--- config.mk ---
export PLATFORM = ihp-sg13g2
export DESIGN_NAME = fg_period_sequencer
export DESIGN_NICKNAME = d
export VERILOG_FILES = /design/src/rtl/fg_period_sequencer.sv
export SDC_FILE = /design/constraint.sdc
export NUM_CORES = 1
export LEC_CHECK = 0
export ABC_CLOCK_PERIOD_IN_PS = 2200
export BUFFER_PORTS_ARGS = -buffer_cell sg13g2_buf_4
export CAP_MARGIN = 20
export CORE_MARGIN = 22
export CORE_UTILIZATION = 55
export DETAILED_ROUTE_END_ITERATION = 10
export GPL_TIMING_DRIVEN = 1
export PLACE_DENSITY = 0.81
export SYNTH_ARGS = -nofsm -noshare
export SYNTH_HDL_FRONTEND = slang
export SYNTH_SLANG_ARGS = --single-unit
--- constraint.sdc ---
create_clock -name clk_i -period 2.2 [get_ports clk_i]
set_input_delay 0.11 -clock clk_i [delete_from_list [all_inputs] [get_ports clk_i]]
set_output_delay 0.11 -clock clk_i [all_outputs]
set_load 0.05 [all_outputs]
--- src/rtl/fg_period_sequencer.sv ---
// Period sequencer for the function-generator datapath: prescaled tick, period counter,
// shadowed configuration applied at period boundaries, and continuous/burst run control.
module fg_period_sequencer #(
    parameter int COUNTER_BITWIDTH   = 32,
    parameter int PRESCALER_BITWIDTH = 16,
    parameter int BURST_BITWIDTH     = 16
) (
    input  logic                          clk_i,
    input  logic                          rstn_i,
    input  logic                          start_i,
    input  logic                          stop_i,
    input  logic                          cfg_valid_i,
    output logic                          cfg_ready_o,
    input  logic [COUNTER_BITWIDTH-1:0]   cfg_period_i,
    input  logic [COUNTER_BITWIDTH-1:0]   cfg_on_time_i,
    input  logic [PRESCALER_BITWIDTH-1:0] cfg_prescaler_i,
    input  logic [BURST_BITWIDTH-1:0]     cfg_burst_i,
    output logic                          clk_en_o,
    output logic [COUNTER_BITWIDTH-1:0]   CR_o,
    output logic [COUNTER_BITWIDTH-1:0]   counter_o,
    output logic [COUNTER_BITWIDTH-1:0]   ON_counter_o,
    output logic                          busy_o,
    output logic                          period_done_o,
    output logic                          burst_done_o
);

    typedef enum logic [1:0] {
        IDLE     = 2'd0,
        RUN      = 2'd1,
        STOPPING = 2'd2
    } state_e;

    state_e                        state_q, state_d;
    logic [PRESCALER_BITWIDTH-1:0] presc_cnt_q, presc_cnt_d;
    logic [COUNTER_BITWIDTH-1:0]   cr_q, cr_d;
    logic [COUNTER_BITWIDTH-1:0]   period_q, period_d;
    logic [COUNTER_BITWIDTH-1:0]   on_q, on_d;
    logic [PRESCALER_BITWIDTH-1:0] prescaler_q, prescaler_d;
    logic [BURST_BITWIDTH-1:0]     burst_q, burst_d;
    logic [BURST_BITWIDTH-1:0]     burst_target_q, burst_target_d;
    logic [BURST_BITWIDTH-1:0]     burst_cnt_q, burst_cnt_d;
    logic [COUNTER_BITWIDTH-1:0]   sh_period_q, sh_period_d;
    logic [COUNTER_BITWIDTH-1:0]   sh_on_q, sh_on_d;
    logic [PRESCALER_BITWIDTH-1:0] sh_presc_q, sh_presc_d;
    logic [BURST_BITWIDTH-1:0]     sh_burst_q, sh_burst_d;
    logic                          pending_q, pending_d;

    logic                          tick;
    logic                          wrap;
    logic                          cfg_fire;
    logic                          apply_shadow;
    logic                          burst_last;
    logic [COUNTER_BITWIDTH-1:0]   on_clamped;

    assign tick         = (state_q != IDLE) && (presc_cnt_q == prescaler_q);
    assign wrap         = tick && (cr_q == period_q);
    assign cfg_fire     = cfg_valid_i && !pending_q;
    assign apply_shadow = pending_q && ((state_q == IDLE) || wrap);
    assign burst_last   = (burst_target_q != '0) &&
                          (burst_cnt_q == burst_target_q - BURST_BITWIDTH'(1));
    assign on_clamped   = (cfg_on_time_i > cfg_period_i) ? cfg_period_i : cfg_on_time_i;

    always_comb begin
        state_d        = state_q;
        presc_cnt_d    = presc_cnt_q;
        cr_d           = cr_q;
        period_d       = period_q;
        on_d           = on_q;
        prescaler_d    = prescaler_q;
        burst_d        = burst_q;
        burst_target_d = burst_target_q;
        burst_cnt_d    = burst_cnt_q;
        sh_period_d    = sh_period_q;
        sh_on_d        = sh_on_q;
        sh_presc_d     = sh_presc_q;
        sh_burst_d     = sh_burst_q;
        pending_d      = pending_q;

        // Capture and apply are exclusive: capture needs an empty shadow, apply needs a full one.
        if (cfg_fire) begin
            sh_period_d = cfg_period_i;
            sh_on_d     = on_clamped;
            sh_presc_d  = cfg_prescaler_i;
            sh_burst_d  = cfg_burst_i;
            pending_d   = 1'b1;
        end

        if (apply_shadow) begin
            period_d    = sh_period_q;
            on_d        = sh_on_q;
            prescaler_d = sh_presc_q;
            burst_d     = sh_burst_q;
            pending_d   = 1'b0;
        end

        if (state_q != IDLE) begin
            presc_cnt_d = tick ? '0 : presc_cnt_q + PRESCALER_BITWIDTH'(1);
            if (tick) begin
                cr_d = wrap ? '0 : cr_q + COUNTER_BITWIDTH'(1);
            end
            if (wrap && (burst_cnt_q != '1)) begin
                burst_cnt_d = burst_cnt_q + BURST_BITWIDTH'(1);
            end
        end

        unique case (state_q)
            IDLE: begin
                presc_cnt_d = '0;
                cr_d        = '0;
                if (start_i && !stop_i) begin
                    state_d        = RUN;
                    burst_cnt_d    = '0;
                    // A shadow applied on this same edge also supplies the burst length.
                    burst_target_d = apply_shadow ? sh_burst_q : burst_q;
                end
            end
            RUN: begin
                if (wrap) begin
                    if (stop_i || burst_last) begin
                        state_d = IDLE;
                    end
                end else if (stop_i) begin
                    state_d = STOPPING;
                end
            end
            STOPPING: begin
                if (wrap) begin
                    state_d = IDLE;
                end
            end
            default: begin
                state_d = IDLE;
            end
        endcase
    end

    always_ff @(posedge clk_i or negedge rstn_i) begin
        if (!rstn_i) begin
            state_q        <= IDLE;
            presc_cnt_q    <= '0;
            cr_q           <= '0;
            period_q       <= '0;
            on_q           <= '0;
            prescaler_q    <= '0;
            burst_q        <= '0;
            burst_target_q <= '0;
            burst_cnt_q    <= '0;
            sh_period_q    <= '0;
            sh_on_q        <= '0;
            sh_presc_q     <= '0;
            sh_burst_q     <= '0;
            pending_q      <= 1'b0;
        end else begin
            state_q        <= state_d;
            presc_cnt_q    <= presc_cnt_d;
            cr_q           <= cr_d;
            period_q       <= period_d;
            on_q           <= on_d;
            prescaler_q    <= prescaler_d;
            burst_q        <= burst_d;
            burst_target_q <= burst_target_d;
            burst_cnt_q    <= burst_cnt_d;
            sh_period_q    <= sh_period_d;
            sh_on_q        <= sh_on_d;
            sh_presc_q     <= sh_presc_d;
            sh_burst_q     <= sh_burst_d;
            pending_q      <= pending_d;
        end
    end

    assign cfg_ready_o   = !pending_q;
    assign clk_en_o      = tick;
    assign CR_o          = cr_q;
    assign counter_o     = period_q;
    assign ON_counter_o  = on_q;
    assign busy_o        = (state_q != IDLE);
    assign period_done_o = wrap;
    assign burst_done_o  = (state_q == RUN) && wrap && burst_last;

endmodule

After elaboration in Yosys (flattened, before gate mapping)
Index checks and enable logic that the tools add are counted.
{"block": "word_totals", "romBits": 0, "in_bits": 101, "register_bits": 275, "latch_bits": 0, "n_memories": 0, "wordCells": 72, "output_inout_bits": 101, "ram_bits": 0}
{"block": "op_classes", "div_mod_pow": 0, "n_mux": 21, "n_mul": 0, "add_sub_neg": 4, "n_reduce_logical": 22, "n_bitwise": 0, "magnitude_cmp": 1, "eq_ne": 10, "shift": 0}
{"op": "32-bit two-way mux", "n": 5}
{"op": "16-bit two-way mux", "n": 8}
{"op": "16-bit by 1-bit adder with 16-bit output, second input constant", "n": 2}
{"op": "32-bit by 1-bit adder with 32-bit output, second input constant", "n": 1}
{"op": "16-bit equality test", "n": 2}
{"op": "32-bit equality test", "n": 1}
{"op": "32-bit greater-than comparator", "n": 1}
{"op": "16-bit != test, second input constant", "n": 1}
{"op": "16-bit nonzero test", "n": 1}
{"op": "16-bit by 1-bit subtractor with 16-bit output, second input constant", "n": 1}
{"op": "2-bit two-way mux", "n": 5}
{"op": "1-bit logical AND", "n": 9}
{"op": "2-bit nonzero test", "n": 4}
{"op": "3-bit != test, second input constant", "n": 2}
{"op": "2-bit one-hot mux with 3 select lines", "n": 1}
{"op": "2-bit AND reduction", "n": 2}
{"op": "4-bit AND reduction", "n": 1}
{"op": "2-bit by 1-bit equality test with 1-bit output, second input constant", "n": 1}
{"op": "2-bit equality test, second input constant", "n": 1}
{"op": "1-bit logical NOT", "n": 2}
{"op": "2-bit logical NOT", "n": 1}
{"op": "1-bit logical OR", "n": 2}
{"op": "1-bit two-way mux", "n": 2}
{"op": "2-bit by 1-bit != test with 1-bit output, second input constant", "n": 1}
{"op": "2-bit != test, second input constant", "n": 1}

Logic depth before layout (Yosys ltp)
{"block": "depth", "ltp_word": 8, "mapped_depth": 14, "ltp_nobuf": 9}

Least setup slack after synthesis
OpenSTA, ideal clock, no wires.
{"block": "synth_timing", "path_kind": "reg2out", "from": "reg cr_q[16] (netlist: CR_o[16])", "to": "out burst_done_o", "path_slack_ns": 0.143, "n_path_buf": 2, "stages_incl_launch_ff": 11, "required_time_ns": 2.090, "arrival_time_ns": 1.947, "cell_sequence": "dfrbpq_1 buf_1 xor2_1 nor4_1 nand4_1 nor2_1 buf_2 and2_1 and4_1 nand4_1 nor2_1"}
{"block": "synth_between", "elab_chain_cells": 4}
{"item": "start: declaration", "line": "35", "rtl": "logic [COUNTER_BITWIDTH-1:0] cr_q, cr_d;"}
{"item": "start signal: assignment", "line": "156", "rtl": "cr_q <= cr_d;"}
{"item": "32-bit equality test", "line": "56", "rtl": "assign wrap = tick && (cr_q == period_q);"}
{"item": "1-bit logical AND", "line": "56"}
{"item": "named net period_done_o", "line": "23", "rtl": "output logic period_done_o,"}
{"item": "1-bit logical AND (2 in series)", "line": "178", "rtl": "assign burst_done_o = (state_q == RUN) && wrap && burst_last;"}
{"item": "end: declaration", "line": "24", "rtl": "output logic burst_done_o"}
The timed path passes the listed nets, and every way through them passes these cells.

Final worst setup path
{"block": "layout_timing", "from": "in cfg_on_time_i[22]", "to": "reg sh_on_q[17]"}
{"block": "layout_between", "elab_chain_cells": 2}
{"item": "start: declaration", "line": "15", "rtl": "input logic [COUNTER_BITWIDTH-1:0] cfg_on_time_i,"}
{"item": "32-bit greater-than comparator", "line": "61", "rtl": "assign on_clamped = (cfg_on_time_i > cfg_period_i) ? cfg_period_i : cfg_on_time_i;"}
{"item": "32-bit two-way mux", "line": "61"}
{"item": "end signal: assignment", "line": "164", "rtl": "sh_on_q <= sh_on_d;"}
{"item": "end: declaration", "line": "43", "rtl": "logic [COUNTER_BITWIDTH-1:0] sh_on_q, sh_on_d;"}
No other way between the ends.
A chain may end at the register's enable or synchronous reset.

==> results_dict.tcl <==
set metrics [dict create \
    drt_iter0_markers 683 \
    r2r-start "presc_cnt_q[14]" \
    yosysSeqAreaShare 0.548 \
    dieArea_sq_mm 0.0652 \
    clk_latency_ns 0.30 \
    ys_ff_latch 275 \
    route.metal3.wl_mm 21.8 \
    die_h_um 255 \
    h-tree-depth 3 \
    cp-end-kind "register" \
    wl_per_cell_um 31.7 \
    synth_nets 1363 \
    powerDensity_mw_per_mm2 657 \
    nNetsFinal 1724 \
    numPortBuffers 201 \
    core-area_sq_mm 0.0439 \
    die_x_um 255 \
    period_share 0.961 \
    cts_sinks 275 \
    cts_tree "built" \
    timing.max_cap.violations 0 \
    rsz0062_at_grt "yes" \
    required_ns 2.39 \
    place.gp.congestion 0.561 \
    grt_first_pass_wirelength_mm 78.2 \
    layout-drive-gt1-share 0.176 \
    setup_viol 0 \
    antenna_found_initial 0 \
    ant_nets 0 \
    hpwl_mm 40.4 \
    synth_area_sq_mm 0.0246 \
    vias 10400 \
    cp-start-kind "input port" \
    drc 0 \
    avgSynthCellArea_sq_um 19.5 \
    synth_comb_area_leader "simple AND/OR/NAND/NOR gates" \
    leakage_nw 1100 \
    overflow 0 \
    wirelength_mm 51.6 \
    synth_top_area_frac 0.548 \
    ios 202 \
    place_ws_ns 0.180 \
    hold_viol_final 0 \
    yosys.area_share.xor_xnor 0.0780 \
    n_fill_cell 1848 \
    syn_inst 1262 \
    core.rowCount 55 \
    synth_compound_area_frac 0.0734 \
    synthMuxAreaShare 0.108 \
    synth_area_leaders "dfrbpq_1 55%, mux2_1 11%, xor2_1 5.0%" \
    clkSlewWorstSetupHoldPaths_ns 0.03 \
    hold_class "input port to register" \
    min_to "sh_period_q[31]" \
    critPathMaxFanout 8 \
    initial_core_util 0.560 \
    routed_via_density 6.42 \
    cts_buffer_depth 3 \
    synth-simple-area-share 0.137 \
    fmax_ghz 0.473 \
    worstPathArrival_ns 2.30 \
    slew_viol_final 0 \
    area_growth_pct 25.3 \
    numCtsBuffers 44 \
    peakVddDrop_mv 18.2 \
    antenna_cells 0 \
    critPathKind "input port to register" \
    fin_ws_ns 0.0849 \
    min_from "cfg_period_i[31]" \
    fin_tns_setup_ns 0 \
    r2r-end "burst_target_q[6]" \
    worst_slew_pin_slew_ns 0.391 \
    synthDistinctLibCells 35 \
    holdPathStages 3 \
    relSlewSlack 0.844 \
    nWellTaps 0 \
    grt_max_degree 9 \
    ys_warn_count 1 \
    dr_wl_metal4_mm 1.77 \
    holdWs_ns 0.0272 \
    reg2reg_depth 10 \
    root_buffer "buf_8" \
    drv_fanout 0 \
    yosys.area.top_type "dfrbpq_1" \
    drt-pass1-iter-count 5 \
    status "finished clean" \
    finalCriticalPeriod_ns 2.12 \
    grt_pass1_vias 10600 \
    r2r_setup_slack_ns 0.23 \
    grt_usage 0.104 \
    skew_ns 0.0100 \
    wl_metal2_mm 27.9 \
]
-- power by group --
group	total [mW]	switching [mW]	internal, mW
clock network	4.46	1.46	3.00
registers	10.4	0.941	9.45
logic	5.38	2.77	2.61
total	20.2	5.17	15.1
-- Yosys cell counts --
library cell	n
dfrbpq_1	275
mux2_1	146
o21ai_1	100
nor2_1	85
inv_1	84
nand2_1	84
xor2_1	84
buf_1	48
xnor2_1	48
a221oi_1	43
or2_1	37
nand2b_1	25
nand3_1	24
nor3_1	24
nand4_1	19
nor4_1	19
buf_2	16
nor2b_1	14
buf_8	13
and4_1	12
and2_1	10
a21oi_1	9
a22oi_1	8
nand3b_1	8
a21o_1	6
and3_1	4
nor4_2	4
or4_1	3
buf_16	2
nand2_2	2
or3_1	2
a21o_2	1
a21oi_2	1
buf_4	1
inv_4	1
-- layer usage --
metal   part of all wire  global-route usage  vias up
Metal3              0.42               0.157      274
Metal1                 -                   -     5281
Metal4             0.034             0.00174        4
Metal5           0.00089                   0        -
Metal2              0.54               0.269     4890
-- per-stage QoR --
| step | utilization | instances | power [mW] | instance area (sq um) |
|---|---|---|---|---|
| floorplan | - | 1262 | 14.0 | 24600 |
| global placement | 0.627 | 1504 | 15.5 | 27500 |
| detailed placement | 0.627 | 1504 | 15.7 | 27500 |
| CTS | 0.697 | 1617 | 20.3 | 30600 |
| global route | 0.701 | 1627 | 21.0 | 30800 |
| finish | 0.701 | 1627 | 20.2 | 30800 |
-- what timing repair did --
action	4_1_cts	5_1_grt
hold buffers	62	6
setup buffers	1	4
endpoints found under the hold margin	59	5
pin swaps	1	7
resized for setup	0	12
endpoints found under the setup margin	1	4
-- worst max-delay path, cell delays in order --
cell and delay [ns]:
dlygate4sd3_1 0.37, buf_4 0.08, or2_1 0.10, a221oi_1 0.20, and4_1 0.23, and4_1 0.20, a22oi_1 0.11, nand2_1 0.06
nor2_1 0.04, buf_2 0.12, buf_2 0.13, a221oi_1 0.14, dlygate4sd3_1 0.41
-- sequential cells by signal, summed over array words and instances (netlist names) --
signal	cells
CR_o	32
ON_counter_o	32
counter_o	32
sh_on_q	32
sh_period_q	32
burst_cnt_q	16
burst_q	16
burst_target_q	16
presc_cnt_q	16
prescaler_q	16
sh_burst_q	16
sh_presc_q	16
state_q	2
pending_q	1
-- worst max-delay path by stage --
| stage | from | endpoint | slack, ns | depth (start not counted) |
|---|---|---|---|---|
| floorplan | CR_o[16] | burst_done_o | 0.14 | 10 |
| global placement | CR_o[14] | burst_target_q[8] | 0.28 | 9 |
| detailed placement | CR_o[16] | burst_target_q[4] | 0.18 | 9 |
| CTS | cfg_on_time_i[22] | sh_on_q[21] | 0.005 | 12 |
| global route | presc_cnt_q[9] | burst_done_o | -0.02 | 10 |
| finish | cfg_on_time_i[22] | sh_on_q[17] | 0.08 | 13 |
-- layout by cell type (no fill, tap or decap), types with 25 or more instances in the layout --
cell	synthesis	layout
mux2_1	146	146
buf_4	1	202
o21ai_1	100	100
buf_16	2	41
nand2_1	84	84
nand2b_1	25	25
xnor2_1	48	48
nor2_1	85	84
dlygate4sd3_1	0	68
a221oi_1	43	43
or2_1	37	37
inv_1	84	84
buf_1	48	109
xor2_1	84	84
dfrbpq_1	275	272
-- cell families after synthesis --
group	count (synthesis)
multiplexers	146
XOR/XNOR	132
buffers and inverters	165
AND/OR/NAND/NOR	376
flip-flops	275
AO/OA/AOI/OAI	168
-- layout make-up --
class	instances	area (sq um)	share of cell area
Sequential cell	275	13500	0.438
Multi-Input combinational cell	822	9760	0.317
Timing Repair Buffer	395	5010	0.163
Clock buffer	50	2070	0.0673
Inverter	85	468	0.0152
(Power assumes the default switching activity.)
